--- src/rtl/sob_eob_recorder.sv ---
// SOB/EOB burst recorder: tracks burst state, counts triggers per burst and
// queues SOB/EOB records in a small FIFO drained over a valid/ready handshake.
module sob_eob_recorder #(
    parameter int FIFO_DEPTH = 4,
    parameter int BID_W      = 14
) (
    input  logic        clk,
    input  logic        reset,
    input  logic        ECRST,
    input  logic        BCRST,
    input  logic        TRIGGER,
    input  logic        REC_READY,
    output logic        REC_VALID,
    output logic [63:0] REC_DATA,
    output logic [31:0] TIMESTAMP,
    output logic        IN_BURST,
    output logic        ERR_OVF,
    output logic        ERR_SEQ
);

    localparam int AW = $clog2(FIFO_DEPTH);
    localparam int CW = AW + 1;

    typedef enum logic [0:0] {
        IDLE  = 1'b0,
        BURST = 1'b1
    } state_t;

    state_t            state_r;
    logic [15:0]       trig_cnt_r;
    logic [BID_W-1:0]  bid_r;
    logic [63:0]       mem_r [FIFO_DEPTH];
    logic [AW-1:0]     wr_ptr_r;
    logic [AW-1:0]     rd_ptr_r;
    logic [CW-1:0]     count_r;

    logic              sob_s;
    logic              eob_s;
    logic              ill_s;
    logic              in_burst_s;
    logic [15:0]       trig_next_s;
    logic [13:0]       bid14_s;
    logic              push_s;
    logic              pop_s;
    logic              full_s;
    logic              accept_s;
    logic              drop_s;
    logic              seq_err_s;
    logic [63:0]       rec_s;
    logic [CW-1:0]     count_next_s;

    // Event decode, record formation and FIFO push/pop qualification
    always_comb begin
        sob_s      = ECRST & BCRST;
        eob_s      = ECRST & ~BCRST;
        ill_s      = BCRST & ~ECRST;
        in_burst_s = (state_r == BURST);
        bid14_s    = 14'(bid_r);
        trig_next_s = trig_cnt_r;
        if (in_burst_s && TRIGGER && (trig_cnt_r != 16'hFFFF)) begin
            trig_next_s = trig_cnt_r + 16'd1;
        end else begin
            trig_next_s = trig_cnt_r;
        end
        // The EOB record already includes a trigger arriving in the EOB cycle
        rec_s = 64'd0;
        if (sob_s) begin
            rec_s = {2'b01, bid14_s, 16'd0, 32'd0};
        end else begin
            rec_s = {2'b10, bid14_s, trig_next_s, TIMESTAMP};
        end
        push_s    = sob_s | (eob_s & in_burst_s);
        pop_s     = REC_VALID & REC_READY;
        full_s    = (count_r == CW'(FIFO_DEPTH));
        accept_s  = push_s & (~full_s | pop_s);
        drop_s    = push_s & full_s & ~pop_s;
        seq_err_s = ill_s | (sob_s & in_burst_s) | (eob_s & ~in_burst_s);
        count_next_s = count_r;
        if (accept_s && !pop_s) begin
            count_next_s = count_r + CW'(1);
        end else if (!accept_s && pop_s) begin
            count_next_s = count_r - CW'(1);
        end else begin
            count_next_s = count_r;
        end
    end

    // Burst state machine, timestamp, trigger count, burst ID and sequence error
    always_ff @(posedge clk or negedge reset) begin
        if (!reset) begin
            state_r    <= IDLE;
            IN_BURST   <= 1'b0;
            TIMESTAMP  <= 32'd0;
            trig_cnt_r <= 16'd0;
            bid_r      <= '0;
            ERR_SEQ    <= 1'b0;
        end else begin
            case (state_r)
                IDLE: begin
                    if (sob_s) begin
                        state_r  <= BURST;
                        IN_BURST <= 1'b1;
                    end
                end
                BURST: begin
                    if (eob_s) begin
                        state_r  <= IDLE;
                        IN_BURST <= 1'b0;
                        bid_r    <= bid_r + BID_W'(1);
                    end
                end
                default: begin
                    state_r  <= IDLE;
                    IN_BURST <= 1'b0;
                end
            endcase
            TIMESTAMP  <= sob_s ? 32'd0 : (TIMESTAMP + 32'd1);
            trig_cnt_r <= sob_s ? 16'd0 : trig_next_s;
            ERR_SEQ    <= ERR_SEQ | seq_err_s;
        end
    end

    // Record storage; contents only matter between the pointers, so no reset
    always_ff @(posedge clk) begin
        if (accept_s) begin
            mem_r[wr_ptr_r] <= rec_s;
        end
    end

    // FIFO pointers, registered head-of-queue output and overflow flag
    always_ff @(posedge clk or negedge reset) begin
        if (!reset) begin
            wr_ptr_r  <= '0;
            rd_ptr_r  <= '0;
            count_r   <= '0;
            REC_VALID <= 1'b0;
            REC_DATA  <= 64'd0;
            ERR_OVF   <= 1'b0;
        end else begin
            if (accept_s) begin
                wr_ptr_r <= wr_ptr_r + AW'(1);
            end
            if (pop_s) begin
                rd_ptr_r <= rd_ptr_r + AW'(1);
                if (count_r > CW'(1)) begin
                    REC_DATA <= mem_r[rd_ptr_r + AW'(1)];
                end else if (accept_s) begin
                    REC_DATA <= rec_s;
                end
            end else if ((count_r == CW'(0)) && accept_s) begin
                REC_DATA <= rec_s;
            end
            count_r   <= count_next_s;
            REC_VALID <= (count_next_s != CW'(0));
            ERR_OVF   <= ERR_OVF | drop_s;
        end
    end

endmodule
--- config.mk ---
export PLATFORM = ihp-sg13g2
export DESIGN_NAME = sob_eob_recorder
export DESIGN_NICKNAME = d
export VERILOG_FILES = /design/src/rtl/sob_eob_recorder.sv
export SDC_FILE = /design/constraint.sdc
export NUM_CORES = 1
export LEC_CHECK = 0
export BUFFER_PORTS_ARGS = -buffer_cell sg13g2_buf_2
export CAP_MARGIN = 20
export CORE_UTILIZATION = 55
export DETAILED_ROUTE_END_ITERATION = 8
export GPL_TIMING_DRIVEN = 0
export HOLD_SLACK_MARGIN = 0.05
export PLACE_DENSITY_LB_ADDON = 0.3
export REMOVE_ABC_BUFFERS = 1
export SLEW_MARGIN = 20
export SYNTH_ARGS = -nofsm -noshare
export SYNTH_HDL_FRONTEND = slang
export SYNTH_SLANG_ARGS = --single-unit
--- constraint.sdc ---
create_clock -name clk -period 2.55 [get_ports clk]
set_clock_uncertainty 0.2 [all_clocks]
set_input_delay 0.1275 -clock clk [delete_from_list [all_inputs] [get_ports clk]]
set_output_delay 0.1275 -clock clk [all_outputs]
set_load 0.05 [all_outputs]
==> flow_metrics.env, run 1 <==
export IMPL_drc=0
export IMPL_crit_chain="dlygate4sd3_1 > buf_2 > nand2_1 > nor2_1 > buf_1 > buf_1 > buf_1 > nor2_2 > a221oi_1 > a21oi_1"
export IMPL_leakage_nw=1530
export IMPL_worst_path_max_fanout=8
export IMPL_yosysSeqAreaShare=0.588
export IMPL_grt_pass1_vias=13600
export IMPL_min_period_ns=2.37
export IMPL_grt_overflow=0
export IMPL_synth_area_top_cells="dfrbpq_1 (59%), o21ai_1 (7.5%), mux4_1 (7.4%)"
export IMPL_gp_congestion=0.463
export IMPL_drt_total_wl_um=63900
export IMPL_setup_viol=0
export IMPL_hold_viol=0
export IMPL_yosysTopAreaCell="dfrbpq_1"
export IMPL_critPathCaptureType="flop"
export IMPL_antenna_found_initial=0
export IMPL_syn_instance_count=1655
export IMPL_nFillCells=2748
export IMPL_yosysTopAreaCellShare=0.588
export IMPL_worstSetupStartpointType="input pin"
export IMPL_ys_ff_latch=394
export IMPL_htreeDepth=3
export IMPL_n_antenna_cell=0
export IMPL_port_buffers=105
export IMPL_die_area_mm2=0.0780
export IMPL_status="complete, no violations"
export IMPL_ir_drop_v=0.00827
export IMPL_cts_resized=0
export IMPL_coreArea_mm2=0.0590
export IMPL_worst_pin_slew_ns=0.488
export IMPL_cts_buffers_inserted=59
export IMPL_syn_avg_cell_area_um2=19.8
export IMPL_power_w=0.0199
export IMPL_power_density_mw_per_mm2=517
export IMPL_maxCapViolCount=0
export IMPL_grt_pass1_wl_um=97900
export IMPL_wl_metal4_um=2400
export IMPL_maxSlewHeadroom=0.805
export IMPL_drv_fanout=0
export IMPL_drive_above_1_share=0.0866
export IMPL_critPathRequiredTime_ns=2.56
export IMPL_maxSlewViolCount=0
export IMPL_yosysMostFrequentCell="dfrbpq_1"
export IMPL_yosys_warnings=1
export IMPL_synth_cell_types=36
export IMPL_yosys_top_cells_count="dfrbpq_1 (394), nand2_1 (316), o21ai_1 (271)"
export IMPL_drt_vias_per_instance=6.30
export IMPL_post_place_cells=2038
export IMPL_first_pass_iters=5
export IMPL_cts_tree="built"
export IMPL_synth_ff_type="dfrbpq_1"
export IMPL_stdcell_count=2112
export IMPL_insertion_delay_ns=0.34
export IMPL_clock_sinks=394
export IMPL_die_height_um=279
export IMPL_wire_per_inst_um=30.3
export IMPL_final_nets=2113
export IMPL_syn2layout_area_growth_pct=17.4
export IMPL_vias=13300
export IMPL_drtIter0Drc=740
export IMPL_wl_metal2_um=33600
export IMPL_hold_path_class="reg2reg"
export IMPL_grt_usage=0.107
export IMPL_cpPeakStageDelay_ns=0.35
export IMPL_cp_num_buf_inv=5
export IMPL_rsz0062_at_grt="false"
export IMPL_fmax_mhz=422
export IMPL_cts_clk_slew_worst_paths_ns=0.03
export IMPL_pin_count=106
export IMPL_num_rows=64
export IMPL_min_period_over_period=0.928
export IMPL_cts_max_path_buffers=3
export IMPL_die_w_um=279
export IMPL_worst_setup_path_type="in2reg"
export IMPL_start_util=0.556
export IMPL_cts_root_buffer="buf_8"
export IMPL_route_metal3_wl_um=27900
export IMPL_cp_slowest_cell="dlygate4sd3_1"
export IMPL_synth_area_mm2=0.0328
export IMPL_tap_cells=0
export IMPL_worstPathArrival_ns=2.38
export IMPL_grt_max_degree=9
export IMPL_ant_nets=0
export IMPL_path_delay_family="buffers and inverters"
export IMPL_crit_top_cell="buf_1"
export IMPL_dp_hpwl_um=48000
state kept, by name, summed over array words and instances (netlist names):
register,cells
in_burst_s,1
trig_cnt_r,16
count_r,3
bid14_s,14
REC_VALID,1
wr_ptr_r,2
ERR_OVF,1
TIMESTAMP,32
IN_BURST,1
mem_r,256
REC_DATA,64
rd_ptr_r,2
ERR_SEQ,1
tightest hold or removal path, cell delays in order (launching register included):
cell      delay, ns
dfrbpq_1       0.17
nand2_1        0.03
o21ai_1        0.04
logic make-up after synthesis:
kind of cell / synth area share
AND/OR/NAND/NOR: 0.129
XOR/XNOR: 0.0212
flip-flops: 0.588
multiplexers: 0.111
buffers and inverters: 0.0468
AO/OA/AOI/OAI: 0.104
other: 0.000221
repair_timing:
item,in CTS,in global routing
setup buffers,0,4
endpoints found under the hold margin,21,0
endpoints found under the setup margin,0,26
hold buffers,4,0
layout make-up:
class                      count  area, µm²  area share
clock buffer                  66       2800      0.0726
inverter                      37        201     0.00523
multi-input combinational   1064      12000       0.311
sequential                   394      19300       0.501
tie                          256       1860      0.0482
timing repair buffer         295       2390      0.0621
routing by layer:
layer	up-vias	global-route usage	part of all wire
Metal5	-	0	0.0011
Metal4	5	0.00293	0.037
Metal3	333	0.170	0.44
Metal2	6232	0.264	0.52
Metal1	6735	-	-
path summary, 6_finish.rpt:
check                              from       endpoint  slack [ns]  cells past startpoint
hold reg to reg            REC_DATA[29]   REC_DATA[29]        0.08                      2
hold / removal             REC_DATA[29]   REC_DATA[29]        0.08                      2
setup reg to reg              REC_VALID   REC_DATA[38]        0.19                      8
min in group asynchronous         reset  trig_cnt_r[5]        0.15                      3
setup / recovery              REC_READY   REC_DATA[38]        0.18                     10
max in group asynchronous         reset  TIMESTAMP[10]        1.17                      5
power breakdown:
part	internal, W	switching [W]
registers	0.00991	0.000438
clock network	0.00348	0.00181
logic	0.00193	0.00236
cells in the final DEF (no fill, tap or decap), types with 3 or more instances in the layout:
master and instances:
dfrbpq_1 394, nand2_1 316, o21ai_1 271, tiehi 256, buf_1 182, buf_2 106
nor2_1 80, a21oi_1 68, mux2_1 66, mux4_1 64, buf_16 57, inv_1 37
xnor2_1 29, nand3_1 22, and2_1 21, xor2_1 19, nand4_1 18, a22oi_1 18
and4_1 13, nand2b_1 11, buf_8 9, or3_1 8, and3_1 7, nor4_1 6
nor2b_1 4, dlygate4sd3_1 4, nor4_2 3, a21o_1 3, nor3_1 3, a221oi_1 3
a21oi_2 3, buf_4 3
per-stage QoR:
stage | utilization | hold WS (ns) | setup TNS (ns) | setup slack [ns] | cell area [µm²]
2_1_floorplan | - | 0.00132 | -557.68 | -1.95 | 33300
3_3_place_gp | 0.581 | 0.0711 | -1350.54 | -4.59 | 34300
3_5_place_dp | 0.603 | 0.0729 | 0 | 0.110 | 35600
4_1_cts | 0.652 | 0.0625 | 0 | 0.0737 | 38500
5_1_grt | 0.653 | 0.0898 | 0 | 0.0209 | 38500
6_report | 0.653 | 0.0771 | 0 | 0.183 | 38500
Note: power is estimated with default switching activity, not from simulation.
==> inputs of run 2 (changes only) <==
==> constraint.sdc (replaced) <==
create_clock -name clk -period 2.55 [get_ports clk]
set_clock_uncertainty 0.2 [all_clocks]
set_input_delay 0 -clock clk [delete_from_list [all_inputs] [get_ports clk]]
set_output_delay 0 -clock clk [all_outputs]
set_load 0.05 [all_outputs]
==> run 2 against run 1 <==
Flip-flop and latch count stayed put. Sequential share of layout area hardly changed. Worst setup slack better by 0.048 ns. Cell count hardly changed. Largest power group unchanged. Sequential power hardly changed. First-iteration DRC count is 1.4% higher. Largest cell class unchanged. Register-to-register slack better by 0.04 ns. Utilization is 0.055 points higher. Critical path depth stayed put. Combinational power hardly changed. Die area stayed put.
==> flow_metrics.env, run 2 (synthesized netlist as in run 1, its figures left out) <==
export IMPL_switching_power_w=0.00461
export IMPL_cts_max_path_buffers=3
export IMPL_cts_tree="built"
export IMPL_largest_register="mem_r"
export IMPL_ant_nets=0
export IMPL_hold_slack_ns=0.0771
export IMPL_maxCapViolCount=0
export IMPL_layout_commonest_cell="dfrbpq_1"
export IMPL_wire_per_inst_um=30.3
export IMPL_dpl_instance_area_mm2=0.0356
export IMPL_die_w_um=279
export IMPL_power_density_mw_per_mm2=517
export IMPL_die_area_mm2=0.0780
export IMPL_worst_setup_path_type="reg2reg"
export IMPL_htreeDepth=3
export IMPL_cts_clk_slew_worst_paths_ns=0.03
export IMPL_grt_pass1_vias=13600
export IMPL_drtIter0Drc=750
export IMPL_internal_power_w=0.0153
export IMPL_final_nets=2115
export IMPL_worst_path_max_fanout=8
export IMPL_start_util=0.556
export IMPL_reg_top3="mem_r x256, REC_DATA x64, TIMESTAMP x32"
export IMPL_leakage_nw=1530
export IMPL_tap_cells=0
export IMPL_gp_congestion=0.463
export IMPL_antenna_found_initial=0
export IMPL_rsz0062_at_grt="false"
export IMPL_grt_pass1_wl_um=98000
export IMPL_worstSetupStartpointType="flop"
export IMPL_cpPeakStageDelay_ns=0.27
export IMPL_finalInstanceArea_mm2=0.0385
export IMPL_cp_num_buf_inv=5
export IMPL_critPathRequiredTime_ns=2.56
export IMPL_critPathCaptureType="flop"
export IMPL_hold_path_class="reg2reg"
export IMPL_insertion_delay_ns=0.34
export IMPL_combPwrFrac=0.215
export IMPL_worst_pin_slew_ns=0.499
export IMPL_setup_viol=0
export IMPL_status="complete, no violations"
export IMPL_seq_power_share=0.519
export IMPL_cts_resized=0
export IMPL_syn2layout_area_growth_pct=17.5
export IMPL_drive_above_1_share=0.0866
export IMPL_setup_tns_ns=0
export IMPL_cp_slowest_cell="o21ai_1"
export IMPL_nFillCells=2746
export IMPL_switching_share=0.231
export IMPL_pin_count=106
export IMPL_grt_max_degree=9
export IMPL_final_cell_mix="dfrbpq_1 (394), nand2_1 (316), o21ai_1 (271)"
export IMPL_die_height_um=279
export IMPL_wl_metal4_um=2030
export IMPL_min_period_ns=2.32
export IMPL_min_period_over_period=0.910
export IMPL_power_w=0.0199
export IMPL_worstPathArrival_ns=2.33
export IMPL_ir_drop_v=0.00818
export IMPL_maxSlewHeadroom=0.801
export IMPL_drt_total_wl_um=64000
export IMPL_n_antenna_cell=0
export IMPL_maxSlewViolCount=0
export IMPL_r2r_slack_ns=0.23
export IMPL_crit_top_cell="buf_1"
export IMPL_largest_reg_flops=256
export IMPL_drt_vias_per_instance=6.28
export IMPL_wl_metal2_um=33900
export IMPL_crit_chain="buf_1 > nor2_1 > nor2b_1 > o21ai_1 > buf_1 > buf_1 > buf_1 > buf_1 > nand2_1 > o21ai_1"
export IMPL_grt_usage=0.107
export IMPL_vias=13300
export IMPL_coreArea_mm2=0.0590
export IMPL_grt_overflow=0
export IMPL_first_pass_iters=5
export IMPL_route_metal3_wl_um=28000
export IMPL_cts_buffers_inserted=59
export IMPL_hold_viol=0
export IMPL_drc=0
export IMPL_num_rows=64
export IMPL_pwr_share_clk=0.265
export IMPL_cts_root_buffer="buf_8"
export IMPL_clock_sinks=394
export IMPL_drv_fanout=0
export IMPL_fmax_mhz=431
export IMPL_dp_hpwl_um=48000
export IMPL_path_delay_family="buffers and inverters"
export IMPL_port_buffers=105
==> run 2: cell types whose count changed in the layout (fill, tap and decap cells not counted), sizes merged <==
cell,previous run,this run
dlygate4sd3,4,6
==> run 2: path summary, 6_finish.rpt <==
kind,from,endpoint,cells past startpoint
max,in_burst_s,REC_DATA[8],10
min,REC_DATA[29],REC_DATA[29],2
max reg2reg,in_burst_s,REC_DATA[8],10
min reg2reg,REC_DATA[29],REC_DATA[29],2
max in group asynchronous,reset,TIMESTAMP[10],6
min in group asynchronous,reset,trig_cnt_r[5],4
==> run 2: layout make-up <==
type                    count  area, µm²  area share
inverters                  37        201     0.00522
multi-input cells        1064      12000       0.310
flip-flops and latches    394      19300       0.501
clock buffers              66       2800      0.0726
tie cells                 256       1860      0.0482
repair buffers            297       2420      0.0629
==> run 2: power groups by stage <==
stage,Clock (W),Sequential (W),Combinational [W]
detailed placement,0,0.0104,0.00427
global placement,0,0.0108,0.00438
floorplan,0,0.0110,0.00288
finish,0.00529,0.0103,0.00429
global route,0.00553,0.0104,0.00461
CTS,0.00532,0.0103,0.00429
==> run 2: routing by layer <==
metal | vias to the layer above | track usage | share of wire
Metal5 | - | 0 | 0.00069
Metal2 | 6250 | 0.264 | 0.53
Metal3 | 288 | 0.170 | 0.44
Metal4 | 6 | 0.00293 | 0.032
Metal1 | 6740 | - | -
==> run 2: per-stage QoR <==
step	worst slack (ns)	std cells	util
2_1_floorplan	-1.95	1751	-
3_3_place_gp	-4.59	1856	0.581
3_5_place_dp	0.110	2038	0.603
4_1_cts	0.0737	2110	0.653
5_1_grt	0.0209	2114	0.653
6_report	0.231	2114	0.653
==> run 2: tightest hold or removal path, cell delays in order, from the launching register on <==
cell and delay, ns:
dfrbpq_1 0.17, nand2_1 0.03, o21ai_1 0.04
==> run 2: repair_timing <==
action / in CTS / in global routing
setup endpoints to repair: 0 / 26
setup buffers: 0 / 4
hold endpoints to repair: 53 / 0
hold buffers: 6 / 0
==> inputs of run 3 (changes only) <==
- CORE_MARGIN: not set -> 20
==> run 3 against run 2 <==
Critical path depth down 1. Utilization up 1.0 points. Via count shrank 0.18%. Hold slack worse by 0.020 ns. Count of clock-buffer cells in the layout unchanged. Critical path type unchanged. Critical endpoint is now mem_r[3][40].
==> flow_metrics.env, run 3 (synthesized netlist as in run 1, its figures left out) <==
export IMPL_r2r_cells=9
export IMPL_first_pass_iters=4
export IMPL_gp_congestion=0.487
export IMPL_leakage_nw=1470
export IMPL_drc=0
export IMPL_num_rows=63
export IMPL_maxSlewViolCount=0
export IMPL_rsz0062_at_grt="false"
export IMPL_cts_max_path_buffers=3
export IMPL_vias=13300
export IMPL_antenna_found_initial=0
export IMPL_dp_hpwl_um=47400
export IMPL_grt_max_degree=9
export IMPL_largest_register="mem_r"
export IMPL_rr_endpoint="mem_r[3][40]"
export IMPL_clock_sinks=394
export IMPL_syn2layout_area_growth_pct=17.4
export IMPL_setup_tns_ns=0
export IMPL_min_period_over_period=0.911
export IMPL_crit_start="in_burst_s"
export IMPL_ant_nets=0
export IMPL_coreArea_mm2=0.0581
export IMPL_cts_root_buffer="buf_8"
export IMPL_worstPathArrival_ns=2.31
export IMPL_final_cell_mix="dfrbpq_1 (394), nand2_1 (316), o21ai_1 (271)"
export IMPL_min_period_ns=2.32
export IMPL_final_nets=2117
export IMPL_die_height_um=284
export IMPL_cts_tree="built"
export IMPL_rr_startpoint="in_burst_s"
export IMPL_critPathCaptureType="flop"
export IMPL_worst_path_max_fanout=8
export IMPL_internal_power_w=0.0153
export IMPL_cts_clk_slew_worst_paths_ns=0.03
export IMPL_grt_overflow=0
export IMPL_combPwrFrac=0.215
export IMPL_drt_total_wl_um=63800
export IMPL_setup_viol=0
export IMPL_pin_count=106
export IMPL_critPathRequiredTime_ns=2.54
export IMPL_hold_slack_ns=0.0572
export IMPL_die_w_um=284
export IMPL_worst_pin_slew_ns=0.471
export IMPL_drv_fanout=0
export IMPL_layout_commonest_cell="dfrbpq_1"
export IMPL_maxCapViolCount=0
export IMPL_worstSetupStartpointType="flop"
export IMPL_drt_vias_per_instance=6.27
export IMPL_pwr_share_clk=0.266
export IMPL_fmax_mhz=431
export IMPL_drtIter0Drc=699
export IMPL_dp_slack_ns=0.0140
export IMPL_tap_cells=0
export IMPL_grt_usage=0.101
export IMPL_cts_buffers_inserted=59
export IMPL_largest_reg_flops=256
export IMPL_fin_ws_ns=0.228
export IMPL_die_area_mm2=0.0808
export IMPL_wire_per_inst_um=30.2
export IMPL_maxSlewHeadroom=0.812
export IMPL_switching_power_w=0.00461
export IMPL_seq_power_share=0.519
export IMPL_power_density_mw_per_mm2=517
export IMPL_insertion_delay_ns=0.34
export IMPL_status="complete, no violations"
export IMPL_hold_path_class="in2async"
export IMPL_ir_drop_v=0.00799
export IMPL_n_antenna_cell=0
export IMPL_start_util=0.565
export IMPL_grt_pass1_vias=13500
export IMPL_cp_endpoint="mem_r[3][40]"
export IMPL_worst_setup_path_type="reg2reg"
export IMPL_hold_viol=0
export IMPL_grt_pass1_wl_um=97000
export IMPL_switching_share=0.231
export IMPL_htreeDepth=3
export IMPL_port_buffers=105
export IMPL_drive_above_1_share=0.0855
export IMPL_r2r_slack_ns=0.23
export IMPL_reg_top3="mem_r x256, REC_DATA x64, TIMESTAMP x32"
## run 3: changes by cell type in the layout (fill, tap and decap cells not counted)
cell / previous run / this run
nor2b_2: 0 / 1
buf_4: 3 / 0
nor2b_1: 4 / 3
dlygate4sd3_1: 6 / 5
buf_1: 182 / 188
## run 3: worst min path at each step
stage / slack (ns) / endpoint / cells after the start
floorplan: -0.13 / in_burst_s / 1
global placement: 0.007 / in_burst_s / 2
detailed placement: 0.07 / ERR_OVF / 2
CTS: 0.06 / bid14_s[4] / 3
global route: 0.07 / bid14_s[4] / 3
finish: 0.06 / bid14_s[4] / 3
## run 3: metal layers
| layer | up-vias | track usage | routed length (µm) |
|---|---|---|---|
| Metal1 | 6750 | - | - |
| Metal3 | 274 | 0.163 | 28200 |
| Metal4 | 4 | 0.00235 | 1910 |
| Metal5 | - | 0 | 29 |
| Metal2 | 6232 | 0.249 | 33700 |
## run 3: cell type report
class	count	area (µm²)
Timing Repair Buffer	299	2410
Tie cell	256	1860
Inverter	37	201
Fill cell	2663	19500
Sequential cell	394	19300
Clock buffer	66	2800
Multi-Input combinational cell	1064	12000
## run 3: power groups by stage
stage	Combinational (W)	Sequential, W	Clock, W
after floorplan	0.00288	0.0110	0
after global placement	0.00438	0.0108	0
after detailed placement	0.00426	0.0104	0
after CTS	0.00429	0.0103	0.00532
after global routing	0.00460	0.0104	0.00552
final	0.00429	0.0103	0.00529
## run 3: stage by stage
step / power, W / utilization / cell area, µm² / cells
finish: 0.0199 / 0.664 / 38500 / 2116
global route: 0.0205 / 0.664 / 38500 / 2116
CTS: 0.0200 / 0.663 / 38500 / 2114
detailed placement: 0.0147 / 0.614 / 35600 / 2043
global placement: 0.0152 / 0.590 / 34300 / 1856
floorplan: 0.0138 / - / 33300 / 1751
## run 3: worst max-delay path, cell delays in order (launching register included)
cell and delay, ns:
dfrbpq_1 0.21, buf_1 0.21, nor2_1 0.09, nor2b_2 0.16, nand4_1 0.31, buf_1 0.20, buf_1 0.17, buf_1 0.21
nand2b_1 0.25, o21ai_1 0.15
## run 3: what timing repair did
| action | in CTS | in global routing |
|---|---|---|
| setup buffers | 0 | 2 |
| endpoints found under the setup margin | 0 | 28 |
| endpoints found under the hold margin | 46 | 0 |
| hold buffers | 5 | 0 |
| gates resized for setup | 0 | 2 |
